This run uses the IHP SG13G2 PDK with a modified .lib file. The gates' delay, capacitance and power values were changed, so the results differ from those of the original IHP SG13G2. The other PDK files (.lef, .gds, wire RC) are unchanged.

### src/rtl/fpu_op_sequencer.sv
// LM32 FPU front-end: accepts one FP op, dispatches it to the adder or
// multiplier, waits under a watchdog and returns a one-cycle result.
module fpu_op_sequencer #(
  parameter int DATA_W  = 32,
  parameter int TIMEOUT = 64,
  parameter int CNT_W   = 7
) (
  input  logic              clk,
  input  logic              nrst,
  input  logic              req_valid,
  output logic              req_ready,
  input  logic [1:0]        req_opcode,
  input  logic [DATA_W-1:0] req_op_a,
  input  logic [DATA_W-1:0] req_op_b,
  output logic              resp_valid,
  output logic [DATA_W-1:0] resp_data,
  output logic              resp_err,
  output logic              add_start,
  output logic [DATA_W-1:0] add_a,
  output logic [DATA_W-1:0] add_b,
  input  logic              add_done,
  input  logic [DATA_W-1:0] add_res,
  output logic              mul_start,
  output logic [DATA_W-1:0] mul_a,
  output logic [DATA_W-1:0] mul_b,
  input  logic              mul_done,
  input  logic [DATA_W-1:0] mul_res
);

  typedef enum logic [1:0] {
    S_IDLE,
    S_ISSUE,
    S_WAIT,
    S_RESP
  } state_t;

  localparam logic [DATA_W-1:0] QNAN =
    DATA_W'(32'h7FC0_0000);
  localparam logic [CNT_W-1:0] WD_MAX =
    CNT_W'(TIMEOUT);
  localparam logic [CNT_W-1:0] WD_LAST =
    CNT_W'(TIMEOUT - 1);

  state_t            state;
  state_t            state_n;
  logic              sel_mul;
  logic [CNT_W-1:0]  wd;
  logic [DATA_W-1:0] data_q;
  logic              err_q;
  logic [DATA_W-1:0] add_a_q;
  logic [DATA_W-1:0] add_b_q;
  logic [DATA_W-1:0] mul_a_q;
  logic [DATA_W-1:0] mul_b_q;

  logic              accept;
  logic              is_add;
  logic              is_sub;
  logic              is_mul;
  logic              is_bad;
  logic              done_hit;
  logic              timeout;
  logic [DATA_W-1:0] b_neg;

  assign b_neg = {~req_op_b[DATA_W-1],
                  req_op_b[DATA_W-2:0]};

  always_comb begin
    is_add = 1'b0;
    is_sub = 1'b0;
    is_mul = 1'b0;
    is_bad = 1'b0;
    unique case (1'b1)
      (req_opcode == 2'd0): is_add = 1'b1;
      (req_opcode == 2'd1): is_sub = 1'b1;
      (req_opcode == 2'd2): is_mul = 1'b1;
      default:              is_bad = 1'b1;
    endcase
  end

  always_comb begin
    state_n  = state;
    accept   = 1'b0;
    done_hit = 1'b0;
    timeout  = 1'b0;
    unique case (state)
      S_IDLE: begin
        if (req_valid) begin
          accept  = 1'b1;
          state_n = is_bad ? S_RESP : S_ISSUE;
        end
      end
      S_ISSUE: state_n = S_WAIT;
      S_WAIT: begin
        done_hit = sel_mul ? mul_done : add_done;
        timeout  = (wd == WD_LAST);
        if (done_hit || timeout) state_n = S_RESP;
      end
      S_RESP:  state_n = S_IDLE;
      default: state_n = S_IDLE;
    endcase
  end

  always_ff @(posedge clk or negedge nrst) begin
    if (!nrst) begin
      state   <= S_IDLE;
      sel_mul <= 1'b0;
      wd      <= '0;
      data_q  <= '0;
      err_q   <= 1'b0;
      add_a_q <= '0;
      add_b_q <= '0;
      mul_a_q <= '0;
      mul_b_q <= '0;
    end else begin
      state <= state_n;
      if (accept) begin
        if (is_bad) begin
          data_q <= QNAN;
          err_q  <= 1'b1;
        end else if (is_mul) begin
          sel_mul <= 1'b1;
          mul_a_q <= req_op_a;
          mul_b_q <= req_op_b;
        end else begin
          sel_mul <= 1'b0;
          add_a_q <= req_op_a;
          add_b_q <= is_sub ? b_neg : req_op_b;
        end
      end
      // watchdog saturates so a stuck unit never wraps it
      if (state == S_ISSUE) begin
        wd <= '0;
      end else if (state == S_WAIT && wd != WD_MAX) begin
        wd <= wd + 1'b1;
      end
      if (done_hit) begin
        data_q <= sel_mul ? mul_res : add_res;
        err_q  <= 1'b0;
      end else if (timeout) begin
        data_q <= QNAN;
        err_q  <= 1'b1;
      end
    end
  end

  assign req_ready  = (state == S_IDLE);
  assign resp_valid = (state == S_RESP);
  assign resp_data  = data_q;
  assign resp_err   = err_q;
  assign add_start  = (state == S_ISSUE) && !sel_mul;
  assign mul_start  = (state == S_ISSUE) && sel_mul;
  assign add_a      = add_a_q;
  assign add_b      = add_b_q;
  assign mul_a      = mul_a_q;
  assign mul_b      = mul_b_q;

  logic unused;
  assign unused = is_add;

endmodule

### config.mk
export PLATFORM = ihp-sg13g2
export DESIGN_NAME = fpu_op_sequencer
export DESIGN_NICKNAME = d
export VERILOG_FILES = /design/src/rtl/fpu_op_sequencer.sv
export SDC_FILE = /design/constraint.sdc
export NUM_CORES = 1
export LEC_CHECK = 0
export BUFFER_PORTS_ARGS = -buffer_cell sg13g2_buf_4
export CAP_MARGIN = 20
export CORE_UTILIZATION = 50
export CTS_BUF_LIST = sg13g2_buf_8 sg13g2_buf_16
export DETAILED_ROUTE_END_ITERATION = 8
export LIB_FILES = /design/modified/sg13g2_stdcell_typ_1p20V_25C.lib
export PLACE_DENSITY = 0.84
export SYNTH_ARGS = -nofsm -noshare
export SYNTH_HDL_FRONTEND = slang
export SYNTH_SLANG_ARGS = --single-unit
### constraint.sdc
create_clock -name clk -period 1.5 [get_ports clk]
set_clock_uncertainty 0.1 [all_clocks]
set_input_delay 0.15 -clock clk [delete_from_list [all_inputs] [get_ports clk]]
set_output_delay 0.15 -clock clk [all_outputs]
set_load 0.01 [all_outputs]
### ihp-sg13g2_excerpts/config.mk
# Excerpt of ihp-sg13g2/config.mk
# A value set with ?= is a default, which the design's own settings replace.
export DONT_USE_CELLS += \
sg13g2_lgcp_1 \
sg13g2_sighold \
sg13g2_slgcp_1 \
sg13g2_dfrbp_2
export IO_PLACER_V ?= Metal2
export IO_PLACER_H ?= Metal3
export MIN_ROUTING_LAYER    ?= Metal2
export MAX_ROUTING_LAYER    ?= Metal5
### ihp-sg13g2_excerpts/tech.lef
# Excerpt of ihp-sg13g2/lef/sg13g2_tech.lef
LAYER Metal2
  TYPE ROUTING ;
  DIRECTION VERTICAL ;
  PITCH 0.48 ;
  WIDTH 0.20 ;
END Metal2
LAYER Metal3
  TYPE ROUTING ;
  DIRECTION HORIZONTAL ;
  PITCH 0.42 ;
  WIDTH 0.20 ;
END Metal3
LAYER Metal4
  TYPE ROUTING ;
  DIRECTION VERTICAL ;
  PITCH 0.48 ;
  WIDTH 0.20 ;
END Metal4
LAYER Metal5
  TYPE ROUTING ;
  DIRECTION HORIZONTAL ;
  PITCH 0.42 ;
  WIDTH 0.20 ;
END Metal5
# Excerpt of ihp-sg13g2/lef/sg13g2_stdcell.lef
SITE CoreSite
  CLASS CORE ;
  SIZE 0.48 BY 3.78 ;
END CoreSite
### ihp-sg13g2_excerpts/setRC.tcl
# Excerpt of ihp-sg13g2/setRC.tcl
# kohm/um and pF/um, for estimates until the routed wires are extracted.
set_layer_rc -layer Metal2 -resistance 2.53519E-03 -capacitance 1.69121E-04
set_layer_rc -layer Metal3 -resistance 1.54329E-03 -capacitance 1.82832E-04
set_layer_rc -layer Metal4 -resistance 6.31424E-04 -capacitance 1.66454E-04
set_layer_rc -layer Metal5 -resistance 6.84051E-04 -capacitance 8.57431E-05
set_wire_rc -signal -resistance 2.07259E-03 -capacitance 1.73072E-04
set_wire_rc -clock -resistance 2.48603E-03 -capacitance 1.44812E-04
### ihp-sg13g2_excerpts/modified/cells.lib
/* modified .lib (not the original values) */
/* Excerpt of the modified library that the flow read. It holds, for a selection of cell families,
   the type with the most instances after synthesis of the first run. Some cells of the worst setup
   path after synthesis of the first run are included. Some of that path's arcs have their delay
   table, with only the index points near the path's slews and loads. Further tables are examples,
   with their first few index points only. Everything else is left out. */
/* /design/modified/sg13g2_stdcell_typ_1p20V_25C.lib (modified) */
library (sg13g2_stdcell_typ_1p20V_25C) {
  delay_model : table_lookup;
  capacitive_load_unit (1,pf);
  leakage_power_unit : "1pW";
  time_unit : "1ns";
  voltage_unit : "1V";
  nom_voltage : 1.2;
  power_lut_template (POWER_7x7ds1) {
    variable_1 : input_transition_time;
    variable_2 : total_output_net_capacitance;
  }
  lu_table_template (TIMING_DELAY_7x7ds1) {
    variable_1 : input_net_transition;
    variable_2 : total_output_net_capacitance;
  }
  power_lut_template (passive_POWER_7x1ds1) {
    variable_1 : input_transition_time;
  }
  cell (sg13g2_a21oi_1) {
    area : 9.072;
    cell_leakage_power : 87.0025;
    pin (Y) {
      direction : "output";
      function : "!((A1*A2)+B1)";
      timing () {
        related_pin : "A1";
        timing_sense : negative_unate;
        timing_type : combinational;
        cell_rise (TIMING_DELAY_7x7ds1) {
          index_1 ("0.0186, 0.0966");
          index_2 ("0.001, 0.0234, 0.039");
          values ( \
            "0.0487866, 0.185851, 0.279485", \
            "0.0755537, 0.219608, 0.313684" \
          );
        }
      }
    }
    pin (A1) {
      direction : "input";
      capacitance : 0.00313448;
    }
    pin (A2) {
      direction : "input";
      capacitance : 0.00317147;
    }
    pin (B1) {
      direction : "input";
      capacitance : 0.00299342;
    }
  }
  cell (sg13g2_and4_1) {
    area : 14.5152;
    cell_leakage_power : 56.2063;
    pin (X) {
      direction : "output";
      function : "(A*B*C*D)";
      timing () {
        related_pin : "B";
        timing_sense : positive_unate;
        timing_type : combinational;
        cell_rise (TIMING_DELAY_7x7ds1) {
          index_1 ("0.0186, 0.0966");
          index_2 ("0.001, 0.0234, 0.039");
          values ( \
            "0.0944114, 0.15599, 0.189265", \
            "0.116214, 0.178003, 0.211627" \
          );
        }
      }
    }
    pin (A) {
      direction : "input";
      capacitance : 0.00258305;
    }
    pin (B) {
      direction : "input";
      capacitance : 0.00272041;
    }
    pin (C) {
      direction : "input";
      capacitance : 0.0027154;
    }
    pin (D) {
      direction : "input";
      capacitance : 0.00272407;
    }
  }
  cell (sg13g2_buf_8) {
    area : 23.5872;
    cell_leakage_power : 297.857;
    pin (X) {
      direction : "output";
      function : "A";
      timing () {
        related_pin : "A";
        timing_sense : positive_unate;
        timing_type : combinational;
        cell_rise (TIMING_DELAY_7x7ds1) {
          index_1 ("0.0186, 0.0966, 0.174");
          index_2 ("0.001, 0.1872, 0.312");
          values ( \
            "0.0715141, 0.16475, 0.2209", \
            "0.119908, 0.21465, 0.270609", \
            "0.151393, 0.248648, 0.304486" \
          );
        }
      }
      internal_power () {
        related_pin : "A";
        rise_power (POWER_7x7ds1) {
          index_1 ("0.0186, 0.0966, 0.174");
          index_2 ("0.001, 0.1872");
          values ( \
            "0.0280486, 0.0312564", \
            "0.027496, 0.0297158", \
            "0.0278413, 0.0292512" \
          );
        }
      }
    }
    pin (A) {
      direction : "input";
      capacitance : 0.00865144;
    }
  }
  cell (sg13g2_dfrbpq_1) {
    area : 48.9888;
    cell_leakage_power : 301.204;
    pin (Q) {
      direction : "output";
      function : "IQ";
      timing () {
        related_pin : "CLK";
        timing_sense : non_unate;
        timing_type : rising_edge;
        cell_rise (TIMING_DELAY_7x7ds1) {
          index_1 ("0.0186, 0.0966, 0.174");
          index_2 ("0.001, 0.0234, 0.039");
          values ( \
            "0.19539, 0.276945, 0.33109", \
            "0.242354, 0.324627, 0.378918", \
            "0.27444, 0.356563, 0.410839" \
          );
        }
      }
    }
    pin (CLK) {
      direction : "input";
      capacitance : 0.0026035;
      internal_power () {
        rise_power (passive_POWER_7x1ds1) {
          index_1 ("0.0186, 0.0966");
          values ( \
            "0.010384, 0.0100209" \
          );
        }
      }
    }
    pin (D) {
      direction : "input";
      capacitance : 0.00133444;
    }
    pin (RESET_B) {
      direction : "input";
      capacitance : 0.00478146;
    }
    ff (IQ,IQN) {
      clear : "RESET_B'";
      clocked_on : "CLK";
      next_state : "D";
    }
  }
  cell (sg13g2_inv_1) {
    area : 5.4432;
    cell_leakage_power : 47.2524;
    pin (Y) {
      direction : "output";
      function : "!(A)";
      timing () {
        related_pin : "A";
        timing_sense : negative_unate;
        timing_type : combinational;
        cell_rise (TIMING_DELAY_7x7ds1) {
          index_1 ("0.0186, 0.0966");
          index_2 ("0.001, 0.0234, 0.039");
          values ( \
            "0.0178913, 0.0738603, 0.111479", \
            "0.0346551, 0.11082, 0.149938" \
          );
        }
      }
    }
    pin (A) {
      direction : "input";
      capacitance : 0.00252336;
    }
  }
  cell (sg13g2_mux2_1) {
    area : 18.144;
    cell_leakage_power : 152.73;
    pin (X) {
      direction : "output";
      function : "(!S*A0)+(S*A1)";
      timing () {
        related_pin : "A0";
        timing_sense : positive_unate;
        timing_type : combinational;
        cell_rise (TIMING_DELAY_7x7ds1) {
          index_1 ("0.0186, 0.0966");
          index_2 ("0.001, 0.0234");
          values ( \
            "0.0855388, 0.162", \
            "0.12399, 0.200812" \
          );
        }
      }
      internal_power () {
        related_pin : "S";
        rise_power (POWER_7x7ds1) {
          index_1 ("0.0186, 0.0966");
          index_2 ("0.001, 0.0234");
          values ( \
            "0.0105291, 0.0109705", \
            "0.0104231, 0.0108422" \
          );
        }
      }
    }
    pin (A0) {
      direction : "input";
      capacitance : 0.00308641;
    }
    pin (A1) {
      direction : "input";
      capacitance : 0.00320192;
    }
    pin (S) {
      direction : "input";
      capacitance : 0.00560584;
    }
  }
  cell (sg13g2_nand2_1) {
    area : 7.2576;
    cell_leakage_power : 31.6858;
    pin (Y) {
      direction : "output";
      function : "!(A*B)";
    }
    pin (A) {
      direction : "input";
      capacitance : 0.00282821;
    }
    pin (B) {
      direction : "input";
      capacitance : 0.00291856;
    }
  }
  cell (sg13g2_nand4_1) {
    area : 10.8864;
    pin (Y) {
      direction : "output";
      function : "!(A*B*C*D)";
      timing () {
        related_pin : "D";
        timing_sense : negative_unate;
        timing_type : combinational;
        cell_fall (TIMING_DELAY_7x7ds1) {
          index_1 ("0.0186, 0.0966");
          index_2 ("0.001, 0.0234");
          values ( \
            "0.0945702, 0.297415", \
            "0.124025, 0.330583" \
          );
        }
      }
    }
    pin (A) {
      direction : "input";
      capacitance : 0.00281361;
    }
    pin (B) {
      direction : "input";
      capacitance : 0.00295013;
    }
    pin (C) {
      direction : "input";
      capacitance : 0.00296849;
    }
    pin (D) {
      direction : "input";
      capacitance : 0.00293935;
    }
  }
  cell (sg13g2_nor2_1) {
    area : 7.2576;
    cell_leakage_power : 34.8279;
    pin (Y) {
      direction : "output";
      function : "!(A+B)";
    }
    pin (A) {
      direction : "input";
      capacitance : 0.00340556;
    }
    pin (B) {
      direction : "input";
      capacitance : 0.00326935;
    }
  }
  cell (sg13g2_nor3_2) {
    area : 16.3296;
    pin (Y) {
      direction : "output";
      function : "!(A+B+C)";
      timing () {
        related_pin : "A";
        timing_sense : negative_unate;
        timing_type : combinational;
        cell_fall (TIMING_DELAY_7x7ds1) {
          index_1 ("0.0186, 0.0966");
          index_2 ("0.001, 0.0468, 0.078");
          values ( \
            "0.0246962, 0.0762103, 0.109168", \
            "0.0532167, 0.120576, 0.155552" \
          );
        }
      }
    }
    pin (A) {
      direction : "input";
      capacitance : 0.00645085;
    }
    pin (B) {
      direction : "input";
      capacitance : 0.00644202;
    }
    pin (C) {
      direction : "input";
      capacitance : 0.00624047;
    }
  }
  cell (sg13g2_o21ai_1) {
    area : 9.072;
    cell_leakage_power : 56.988;
    pin (Y) {
      direction : "output";
      function : "!((A1+A2)*B1)";
      timing () {
        related_pin : "A1";
        timing_sense : negative_unate;
        timing_type : combinational;
        cell_rise (TIMING_DELAY_7x7ds1) {
          index_1 ("0.0966, 0.174, 0.3294");
          index_2 ("0.001, 0.0234");
          values ( \
            "0.0943948, 0.253472", \
            "0.112745, 0.280927", \
            "0.138778, 0.331176" \
          );
        }
      }
    }
    pin (A1) {
      direction : "input";
      capacitance : 0.00269724;
    }
    pin (A2) {
      direction : "input";
      capacitance : 0.00267248;
    }
    pin (B1) {
      direction : "input";
      capacitance : 0.0025677;
    }
  }
  cell (sg13g2_xnor2_1) {
    area : 14.5152;
    cell_leakage_power : 72.0638;
    pin (Y) {
      direction : "output";
      function : "!(A^B)";
      timing () {
        related_pin : "A";
        timing_sense : non_unate;
        timing_type : combinational;
        cell_rise (TIMING_DELAY_7x7ds1) {
          index_1 ("0.0186, 0.0966");
          index_2 ("0.001, 0.0234");
          values ( \
            "0.0467806, 0.160317", \
            "0.0704665, 0.187981" \
          );
        }
      }
    }
    pin (A) {
      direction : "input";
      capacitance : 0.00427256;
    }
    pin (B) {
      direction : "input";
      capacitance : 0.00386712;
    }
  }
}
(results with the modified .lib)
* The excerpt's cells in the synthesized netlist of the first run
Cells by type:
- dfrbpq_1 | number 171, area of all instances 8377.1 um^2
- mux2_1 | number 160, area of all instances 2903.0 um^2
- nor2_1 | number 53, area of all instances 384.7 um^2
- nand2_1 | number 29, area of all instances 210.5 um^2
- nor3_2 | number 20, area of all instances 326.6 um^2
- buf_8 | number 18, area of all instances 424.6 um^2
- o21ai_1 | number 10, area of all instances 90.7 um^2
- inv_1 | number 7, area of all instances 38.1 um^2
- a21oi_1 | number 6, area of all instances 54.4 um^2
- nand4_1 | number 3, area of all instances 32.7 um^2
- and4_1 | number 2, area of all instances 29.0 um^2
- xnor2_1 | number 1, area of all instances 14.5 um^2
- types not in the excerpt (15) | number 62, area of all instances 654.8 um^2
- all cells | number 542, area of all instances 13540.7 um^2

* Worst setup path after synthesis of the first run, arc by arc
OpenSTA, ideal clock, no wires.
Launch: kind reg2reg, launch clock arrival 0.0000 ns
Arc by arc:
- dfrbpq_1 | arc CLK to Q, edge in and out rise to rise, input transition 0.0000 ns, load 0.0088 pF, cell delay 0.2125 ns, output arrival 0.2125 ns
- buf_8 | arc A to X, edge in and out rise to rise, input transition 0.0588 ns, load 0.0230 pF, cell delay 0.1076 ns, output arrival 0.3201 ns
- and4_1 | arc B to X, edge in and out rise to rise, input transition 0.0343 ns, load 0.0088 pF, cell delay 0.1202 ns, output arrival 0.4404 ns
- buf_8 | arc A to X, edge in and out rise to rise, input transition 0.0454 ns, load 0.0181 pF, cell delay 0.0967 ns, output arrival 0.5371 ns
- nand4_1 | arc D to Y, edge in and out rise to fall, input transition 0.0305 ns, load 0.0089 pF, cell delay 0.1704 ns, output arrival 0.7076 ns
- o21ai_1 | arc A1 to Y, edge in and out fall to rise, input transition 0.1555 ns, load 0.0088 pF, cell delay 0.1661 ns, output arrival 0.8737 ns
- buf_8 | arc A to X, edge in and out rise to rise, input transition 0.1309 ns, load 0.0450 pF, cell delay 0.1565 ns, output arrival 1.0302 ns
- buf_16 | arc A to X, edge in and out rise to rise, input transition 0.0516 ns, load 0.0638 pF, cell delay 0.1080 ns, output arrival 1.1382 ns
- nor3_2 | arc A to Y, edge in and out rise to fall, input transition 0.0398 ns, load 0.0013 pF, cell delay 0.0329 ns, output arrival 1.1711 ns
At the end point: arrival time 1.1711 ns, required time 1.2507 ns, path slack 0.0796 ns

(results with the modified .lib)
==> impl_summary.txt, run 1 <==
----------------------------------------------------
[Status]
  Result of the run ... finished, violations left
  Violations in the final reports ... max-fanout violations

[Synthesis]
  Area fraction of the dominant cell type after synthesis ... 61.9%
  Post-synthesis sequential element count ... 171
  Top cells by instance count after synthesis ... 171 x sg13g2_dfrbpq_1, 160 x sg13g2_mux2_1, 53 x sg13g2_nor2_1
  Number of distinct library cells after synthesis ... 27
  Syn_area_per_cell ... 25.0 um2
  Most frequently used cell type in the post-synthesis netlist ... sg13g2_dfrbpq_1
  Synth Flop Type ... sg13g2_dfrbpq_1
  Synth area leaders ... sg13g2_dfrbpq_1 62%, sg13g2_mux2_1 21%, sg13g2_buf_8 3.1%, sg13g2_nor2_1 2.8%, sg13g2_nor3_2 2.4%
  Library cell with the largest summed area after synthesis ... sg13g2_dfrbpq_1
  Count of yosys warnings during synthesis ... 1
  Proportion of synthesized chip area in sequential cells ... 61.9%
  Cell count after synthesis ... 542
  Synthesized netlist net count ... 677
  Post-Synthesis Cell Area ... 13500 um2

[Floorplan]
  Core Region ... 26700 um2
  Die Width ... 200 um
  Site Rows ... 43
  Well Taps ... 0
  Initial core utilization ... 50.7%
  Die outline height ... 200 um
  Total die area ... 39800 um2
  Number of placed I/O pins ... 300

[GRT]
  Aggregate global-route resource usage ... 14.4%
  Grt total ovfl ... 0
  Global-route wire length before repair ... 62500 um
  Pin count of the biggest net entering global routing ... 17
  Number of global-route vias before repair ... 7169
  Initial antenna violation count ... 0

[Timing]
  Setup repair after global routing missed its margin ... true
  Final period util ... 99.4%
  Min setup slack post-route ... 0.00926 ns
  Worst slew slack as a fraction of its limit ... 87.1%
  Max-fanout violation count ... 1
  Highest Clock Rate ... 0.671 GHz
  Minimum clock period after layout ... 1.49 ns
  Total Neg Setup Slack ... 0 ns
  Final hold violation count ... 0
  Final setup violation count ... 0
  WHS ... 0.143 ns
  Least-Margin Pin Slew ... 0.325 ns
  Count of pins over their slew limit ... 0

[Run]
  Maximum Capacitance Violations ... 0

[CTS]
  Clock-pin slew on the worst setup and hold paths ... 0.04 ns
  CTS tree ... done
  Number of sinks on the clock net ... 171
  Total clock buffers created by CTS ... 49
  Root buf cell ... sg13g2_buf_8
  Maximum buffer depth of the clock tree ... 3
  Worst-Skew Late Latency ... 0.50 ns
  H-tree depth ... 5

[Critical path]
  Most common cell on crit path ... sg13g2_buf_8
  Critical Setup Path Class ... flop to primary output
  Type of element launching the critical path ... flop
  Endpoint type of the worst setup path ... primary output
  Worst-path cell chain ... buf_8 -> buf_8 -> nor3_2 -> buf_8
  Delay contributed by the slowest stage of the critical path ... 0.25 ns
  Slowest-stage cell, CP ... sg13g2_dfrbpq_2
  Data arrival time at the worst-slack endpoint ... 1.24 ns
  Worst EP required ... 1.25 ns
  Highest net fanout along the worst path ... 6

[Final layout]
  Antenna diode instance count ... 0
  Finished Cell Area ... 22000 um2
  Final cell utilization of the core ... 82.5%
  Post-synthesis to final-layout area growth ... 62.6%
  Ratio of cells with drive above 1 in the final layout ... 38.7%
  # nets final ... 1223
  Post-layout instance count excluding filler cells ... 1097
  # fillers ... 741

[Place]
  Placed insts ... 897
  HPWL after detailed placement ... 26800 um
  Post-placement worst setup slack ... -0.111 ns
  Standard cell area after detailed placement ... 18100 um2
  IO buf count ... 299
  Final weighted congestion in routability-driven placement ... 0.632

[Detailed routing]
  Number of iterations in the first detailed-routing pass ... 4
  Post-route DRC violation count ... 0
  WL final ... 43300 um
  Number of vias after detailed routing ... 6782
  Antenna-violating nets left ... 0
  Routed length per instance ... 39.5 um
  Via-to-Cell Ratio ... 6.18
  Violation count after the first detailed-routing iteration ... 543

[Min path]
  Worst min path class ... input pin to flop

[Pwr]
  Power Dens Cells ... 919 nW/um2
  Worst VDD drop ... 9.89 mV
  Leak ... 326 nW
  Total power ... 20.2 mW

----------------------------------------------------
-- cells by family (layout without fill, tap and decap cells) --
kind of cell    after synthesis  after routing  synth area share, %
compound gates               22             22                 1.59
xor+xnor                      1              1                0.107
buf+inv                      45            600                 5.19
flops                       171            171                 61.9
mux                         160            160                 21.4
simple gates                143            143                 9.81
-- path summary, 6_finish.rpt --
path                       startpoint      endpoint  slack, ns  depth (start not counted)
max                           sel_mul     add_start      0.009                          4
min                          add_done  resp_data[6]       0.14                          5
max reg2reg                  state[0]     mul_a[24]       0.05                          6
min reg2reg                 add_b[31]     add_b[31]       0.27                          2
max in group asynchronous        nrst         wd[4]       0.11                          5
min in group asynchronous        nrst      resp_err       0.47                          3
-- state kept, by name, summed over array words and instances, names as in the netlist --
| register | cells |
|---|---|
| state | 2 |
| add_b | 32 |
| resp_err | 1 |
| mul_a | 32 |
| sel_mul | 1 |
| resp_data | 32 |
| add_a | 32 |
| mul_b | 32 |
| wd | 7 |
-- final cells by class --
type | instances | area, um2 | share of cell area [%]
flip-flops and latches | 171 | 8380 | 38.1
repair buffers | 533 | 7550 | 34.3
multi-input cells | 326 | 4480 | 20.4
clock buffers | 49 | 1500 | 6.83
clock inverters | 11 | 59.9 | 0.272
inverters | 7 | 39.9 | 0.181
-- cell usage in the layout, fill, tap and decap left out, types with 4 or more instances in the layout --
cell type | netlist | layout
sg13g2_buf_4 | 0 | 311
sg13g2_nand3_1 | 15 | 15
sg13g2_buf_16 | 2 | 16
sg13g2_mux2_1 | 160 | 159
sg13g2_a22oi_1 | 4 | 4
sg13g2_inv_1 | 7 | 17
sg13g2_nand2_1 | 29 | 28
sg13g2_o21ai_1 | 10 | 10
sg13g2_nor2b_1 | 5 | 5
sg13g2_buf_8 | 18 | 43
sg13g2_buf_1 | 8 | 53
sg13g2_dlygate4sd3_1 | 0 | 133
sg13g2_dfrbpq_1 | 171 | 168
sg13g2_buf_2 | 10 | 24
sg13g2_a21oi_1 | 6 | 6
sg13g2_nor3_2 | 20 | 21
sg13g2_nor3_1 | 6 | 5
sg13g2_nor2_1 | 53 | 51
-- routing by layer --
metal	GRT usage (%)	up-vias	wire length, um
Metal5	0	-	36
Metal3	21.5	287	18300
Metal2	36.2	3351	22700
Metal4	1.55	2	2310
Metal1	-	3142	-
-- repair_timing --
item	in CTS	in global routing
endpoints found under the hold margin	164	0
setup endpoints to repair	53	35
pin swaps	1	2
setup buffers	2	3
gates resized for setup	13	16
hold buffers	135	0
-- where the power goes --
part / internal [mW] / switching (mW)
Sequential: 8.69 / 1.06
Clock: 2.43 / 1.53
Combinational: 3.56 / 2.97
Total: 14.7 / 5.56
-- critical path, delay by kind of cell (launching register included) --
kind                   cells  cell delay [ns]
flip-flops                 1             0.25
buffers and inverters      3             0.36
AND/OR/NAND/NOR            1             0.13
Power figures use the tool's default switching activity.
==> run 2: changes to the inputs <==
--- a/config.mk
+++ b/config.mk
@@ -7,6 +7,7 @@
 export LEC_CHECK = 0
 export BUFFER_PORTS_ARGS = -buffer_cell sg13g2_buf_4
 export CAP_MARGIN = 20
+export CORE_MARGIN = 35
 export CORE_UTILIZATION = 50
 export CTS_BUF_LIST = sg13g2_buf_8 sg13g2_buf_16
 export DETAILED_ROUTE_END_ITERATION = 8
==> constraint.sdc (replaced) <==
create_clock -name clk -period 1.5 [get_ports clk]
set_clock_uncertainty 0.1 [all_clocks]
set_input_delay 0.075 -clock clk [delete_from_list [all_inputs] [get_ports clk]]
set_output_delay 0.075 -clock clk [all_outputs]
set_load 0.01 [all_outputs]
(results with the modified .lib)
==> run 2 against run 1 <==
Effect of this change: routed wire length grew 12%; sequential share of layout area is 0.11 points higher; largest power group unchanged; critical endpoint is now resp_data[6]; the flow still finishes with violations (max-fanout violations); maximum frequency grew 3.3%; critical path depth increased by 1.
==> impl_summary.txt, run 2 (same netlist as run 1, synthesis figures left out) <==
----------------------------------------------------
[Timing]
  Minimum clock period after layout ... 1.44 ns
  Max-fanout violation count ... 1
  Final period util ... 96.2%
  Total Neg Setup Slack ... 0 ns
  Least-Margin Pin Slew ... 0.333 ns
  Worst slew slack as a fraction of its limit ... 86.7%
  Final hold violation count ... 0
  Min setup slack post-route ... 0.0574 ns
  WHS ... 0.214 ns
  Count of pins over their slew limit ... 0
  Setup repair after global routing missed its margin ... false
  Highest Clock Rate ... 0.693 GHz
  Final setup violation count ... 0

[Pwr]
  Switching power ... 5.76 mW
  Combinational group share of total power ... 32.6%
  Reg power frac ... 47.8%
  Clock group share of total power ... 19.6%
  Switching Fraction ... 28.2%
  Total power ... 20.4 mW
  Internal power of the cells ... 14.7 mW
  Worst VDD drop ... 6.34 mV
  Leak ... 303 nW
  Power Dens Cells ... 930 nW/um2

[Critical path]
  Critical Setup Path Class ... flop to flop
  Reg-to-reg critical path startpoint ... sel_mul
  Data arrival time at the worst-slack endpoint ... 1.69 ns
  Highest net fanout along the worst path ... 7
  Worst-path cell chain ... buf_8 -> mux2_1 -> dlygate4sd3_1 -> nor2_2 -> nor3_2
  Endpoint type of the worst setup path ... flop
  Type of element launching the critical path ... flop
  Slowest-stage cell, CP ... sg13g2_dlygate4sd3_1
  Worst EP required ... 1.75 ns
  Delay contributed by the slowest stage of the critical path ... 0.51 ns
  Launching instance or port of the critical path ... sel_mul

[CTS]
  Root buf cell ... sg13g2_buf_8
  Clock-pin slew on the worst setup and hold paths ... 0.04 ns
  Number of sinks on the clock net ... 171
  Total clock buffers created by CTS ... 49
  Maximum buffer depth of the clock tree ... 3
  H-tree depth ... 5
  Worst-Skew Late Latency ... 0.49 ns
  CTS tree ... done

[Run]
  Maximum Capacitance Violations ... 0

[Detailed routing]
  Violation count after the first detailed-routing iteration ... 429
  Number of iterations in the first detailed-routing pass ... 4
  Antenna-violating nets left ... 0
  Post-route DRC violation count ... 0
  Via-to-Cell Ratio ... 6.20
  WL final ... 48300 um
  Number of vias after detailed routing ... 6763
  Routed length per instance ... 44.3 um

[Status]
  Result of the run ... finished, violations left
  Violations in the final reports ... max-fanout violations

[Place]
  IO buf count ... 299
  HPWL after detailed placement ... 31800 um
  Post-placement worst setup slack ... 0.0201 ns
  Placed insts ... 893
  Final weighted congestion in routability-driven placement ... 0.624

[Final layout]
  Ratio of cells with drive above 1 in the final layout ... 38.8%
  Most frequent cells in the layout ... 308 x sg13g2_buf_4, 168 x sg13g2_dfrbpq_1, 160 x sg13g2_mux2_1
  Post-layout instance count excluding filler cells ... 1091
  Most common cell after layout, fill and taps aside ... sg13g2_buf_4
  # nets final ... 1217
  Post-synthesis to final-layout area growth ... 62.2%
  Antenna diode instance count ... 0

[Floorplan]
  Core Region ... 26100 um2
  Number of placed I/O pins ... 300
  Total die area ... 55000 um2
  Site Rows ... 42
  Initial core utilization ... 52.0%
  Die outline height ... 235 um
  Die Width ... 235 um
  Well Taps ... 0

[GRT]
  Aggregate global-route resource usage ... 11.3%
  Initial antenna violation count ... 0
  Pin count of the biggest net entering global routing ... 17
  Grt total ovfl ... 0
  Number of global-route vias before repair ... 7221
  Global-route wire length before repair ... 67100 um

[Min path]
  Worst min path class ... input pin to flop
  Source of the worst hold timing path ... req_op_a[20]

----------------------------------------------------
==> run 2: cell count changes in the layout (fill, tap and decap cells not counted), sizes merged <==
cell and change:
dlygate4sd3 +3, dlygate4sd2 -2, buf -7
==> run 2: layout make-up <==
cell class                 count  area, um2
multi-input combinational    326       4480
clock inverter                11       59.9
sequential                   171       8380
timing repair buffer         527       7490
fill                         687       4100
inverter                       7       41.7
clock buffer                  49       1500
==> run 2: worst max-delay path, delay by kind of cell (launching register included) <==
kind | cells | cell delay, ns
buffers and inverters | 2 | 0.64
multiplexers | 1 | 0.17
AND/OR/NAND/NOR | 2 | 0.13
flip-flops | 1 | 0.26
==> run 2: timing repair <==
| action | in CTS | in global routing |
|---|---|---|
| hold buffers | 136 | 0 |
| resized for setup | 12 | 17 |
| gates cloned | 0 | 0 |
| setup buffers | 0 | 2 |
| pin swaps | 0 | 1 |
| setup endpoints to repair | 3 | 85 |
| hold endpoints to repair | 172 | 0 |
==> run 2: worst paths after layout <==
check                                to  slack [ns]  cells past startpoint
min in group asynchronous     add_a[17]        0.42                      3
max                        resp_data[6]        0.06                      5
min reg2reg                   add_b[31]        0.28                      2
max in group asynchronous     add_a[19]        0.34                      6
max reg2reg                resp_data[6]        0.06                      5
min                           mul_a[20]        0.21                      3
==> run 2: layer usage <==
layer / wire length, um / share of wire, % / up-vias / track usage, %
Metal1: - / - / 3129 / -
Metal2: 24300 / 50 / 3371 / 27.3
Metal3: 22300 / 46 / 263 / 18.4
Metal4: 1690 / 3.5 / 0 / 0.311
Metal5: 0 / 0 / - / 0
==> run 2: power groups by stage <==
stage	clock (mW)	combinational (mW)	sequential, mW
floorplan	0	2.47	9.80
CTS	3.94	6.41	9.67
global placement	0	5.95	9.57
finish	4.00	6.66	9.76
detailed placement	0	6.10	9.65
global route	4.20	7.07	9.89
==> run 2: through the flow <==
stage | utilization (%) | instance area (um2)
2_1_floorplan | - | 13500
3_3_place_gp | 69.2 | 18000
6_report | 84.3 | 22000
5_1_grt | 84.3 | 22000
4_1_cts | 84.0 | 21900
3_5_place_dp | 69.3 | 18000
==> run 3: changes to the inputs <==
--- a/config.mk
+++ b/config.mk
@@ -8,11 +8,11 @@
 export BUFFER_PORTS_ARGS = -buffer_cell sg13g2_buf_4
 export CAP_MARGIN = 20
 export CORE_MARGIN = 35
-export CORE_UTILIZATION = 50
+export CORE_UTILIZATION = 28
 export CTS_BUF_LIST = sg13g2_buf_8 sg13g2_buf_16
 export DETAILED_ROUTE_END_ITERATION = 8
 export LIB_FILES = /design/modified/sg13g2_stdcell_typ_1p20V_25C.lib
-export PLACE_DENSITY = 0.84
+export PLACE_DENSITY = 0.53
 export SYNTH_ARGS = -nofsm -noshare
 export SYNTH_HDL_FRONTEND = slang
 export SYNTH_SLANG_ARGS = --single-unit
(results with the modified .lib)
==> run 3 against run 2 <==
Effect of this change: global-route usage fell by 4.9 points; non-clock buffer count grew 1; count of clock-buffer cells in the layout unchanged; maximum frequency increased by 1.8%; highest routed layer unchanged; first-iteration DRC count decreased by 50%; clock power is 2% lower; routed wire length down 13%; critical endpoint is now state[0]; critical path type unchanged; total power shrank 3.1%; the run still ends with max-fanout violations unresolved.
==> impl_summary.txt, run 3 (same netlist as run 1, synthesis figures left out) <==
----------------------------------------------------
[Status]
  Result of the run ... finished, violations left
  Violations in the final reports ... max-fanout violations

[Pwr]
  Power Dens Cells ... 901 nW/um2
  Leak ... 1160 nW
  Worst VDD drop ... 11.5 mV
  Total power ... 19.8 mW

[Detailed routing]
  Via-to-Cell Ratio ... 5.41
  Amount of wire on Metal4 after detailed routing ... 82 um
  Metal3 WL ... 22700 um
  Number of vias after detailed routing ... 5913
  Post-route DRC violation count ... 0
  Routed length per instance ... 38.4 um
  Metal2 wire length ... 19200 um
  Number of iterations in the first detailed-routing pass ... 4
  WL final ... 42000 um
  Violation count after the first detailed-routing iteration ... 216
  Antenna-violating nets left ... 0

[Final layout]
  Footprint of the multi-input gates ... 4470 um2
  Antenna diode instance count ... 0
  Most common cell after layout, fill and taps aside ... sg13g2_buf_4
  Final cell utilization of the core ... 46.4%
  Most frequent cells in the layout ... 313 x sg13g2_buf_4, 170 x sg13g2_dfrbpq_1, 160 x sg13g2_mux2_1
  # fillers ... 2627
  Post-synthesis to final-layout area growth ... 62.1%
  Ratio of cells with drive above 1 in the final layout ... 38.4%
  # nets final ... 1218
  Area occupied by registers ... 8380 um2

[Timing]
  Final hold violation count ... 0
  Max-fanout violation count ... 1
  Final setup violation count ... 0
  Least-Margin Pin Slew ... 0.294 ns
  WHS ... 0.0696 ns
  Min setup slack post-route ... 0.0831 ns
  Highest Clock Rate ... 0.706 GHz
  Worst slew slack as a fraction of its limit ... 88.3%
  Total Neg Setup Slack ... 0 ns
  Setup repair after global routing missed its margin ... false
  Count of pins over their slew limit ... 0
  Minimum clock period after layout ... 1.42 ns
  Final period util ... 94.5%

[GRT]
  Initial antenna violation count ... 0
  Pin count of the biggest net entering global routing ... 17
  Grt total ovfl ... 0
  Global-route wire length before repair ... 58900 um
  Number of global-route vias before repair ... 6879
  Aggregate global-route resource usage ... 6.38%

[CTS]
  Post-CTS Setup Inserts ... 0
  Worst-Skew Late Latency ... 0.49 ns
  Total clock buffers created by CTS ... 49
  Maximum buffer depth of the clock tree ... 3
  H-tree depth ... 5
  CTS tree ... done
  Root buf cell ... sg13g2_buf_8
  Clock-pin slew on the worst setup and hold paths ... 0.04 ns
  Number of sinks on the clock net ... 171

[Critical path]
  Data arrival time at the worst-slack endpoint ... 1.65 ns
  Highest net fanout along the worst path ... 5
  Critical Setup Path Class ... flop to flop
  Worst EP required ... 1.74 ns
  Type of element launching the critical path ... flop
  Endpoint type of the worst setup path ... flop

[Place]
  HPWL after detailed placement ... 33300 um
  Post-placement worst setup slack ... 0.0870 ns
  IO buf count ... 299
  Final weighted congestion in routability-driven placement ... 0.614

[Floorplan]
  Core Region ... 47400 um2
  Die outline height ... 290 um
  Well Taps ... 0
  Site Rows ... 57
  Initial core utilization ... 28.6%
  Total die area ... 84000 um2
  Die Width ... 290 um
  Number of placed I/O pins ... 300

[Run]
  Maximum Capacitance Violations ... 0

[Min path]
  Worst min path class ... input pin to flop

----------------------------------------------------
[run 3: metrics by stage]
step | cell area (um2) | std cells
finish | 22000 | 1092
global route | 22000 | 1092
CTS | 21900 | 1092
detailed placement | 18200 | 898
global placement | 18200 | 898
floorplan | 13500 | 542
[run 3: final timing paths]
check	from	endpoint	slack, ns	depth (start not counted)
hold / removal	mul_done	resp_data[23]	0.07	5
setup / recovery	sel_mul	state[0]	0.08	4
setup reg to reg	sel_mul	state[0]	0.08	4
max in group asynchronous	nrst	resp_data[31]	0.35	5
min in group asynchronous	nrst	add_b[5]	0.33	2
hold reg to reg	add_b[31]	add_b[31]	0.25	2
[run 3: timing repair]
action	in CTS	in global routing
pin swaps	0	1
endpoints found under the setup margin	3	18
hold buffers	135	0
endpoints found under the hold margin	185	0
gates resized for setup	4	7
[run 3: critical path, cell delays in order (launching register included)]
cell and delay (ns):
sg13g2_dfrbpq_1 0.24, sg13g2_mux2_1 0.25, sg13g2_dlygate4sd3_1 0.54, sg13g2_nor2_1 0.06
sg13g2_a21oi_1 0.07
[run 3: final cells by class]
cell class	instances	area share, %
clock buffer	49	6.85
clock inverter	11	0.273
inverter	7	0.198
multi-input combinational	326	20.3
sequential	171	38.2
timing repair buffer	528	34.2
[run 3: where the power goes]
group | total (mW) | internal, mW | switching, mW
clock | 3.94 | 2.43 | 1.51
combinational | 6.28 | 3.52 | 2.76
sequential | 9.56 | 8.68 | 0.880
[run 3: per-layer routing]
| layer | global-route usage, % | share of wire, % |
|---|---|---|
| Metal4 | 0 | 0.20 |
| Metal3 | 12.6 | 54 |
| Metal5 | 0 | 0 |
| Metal2 | 12.9 | 46 |
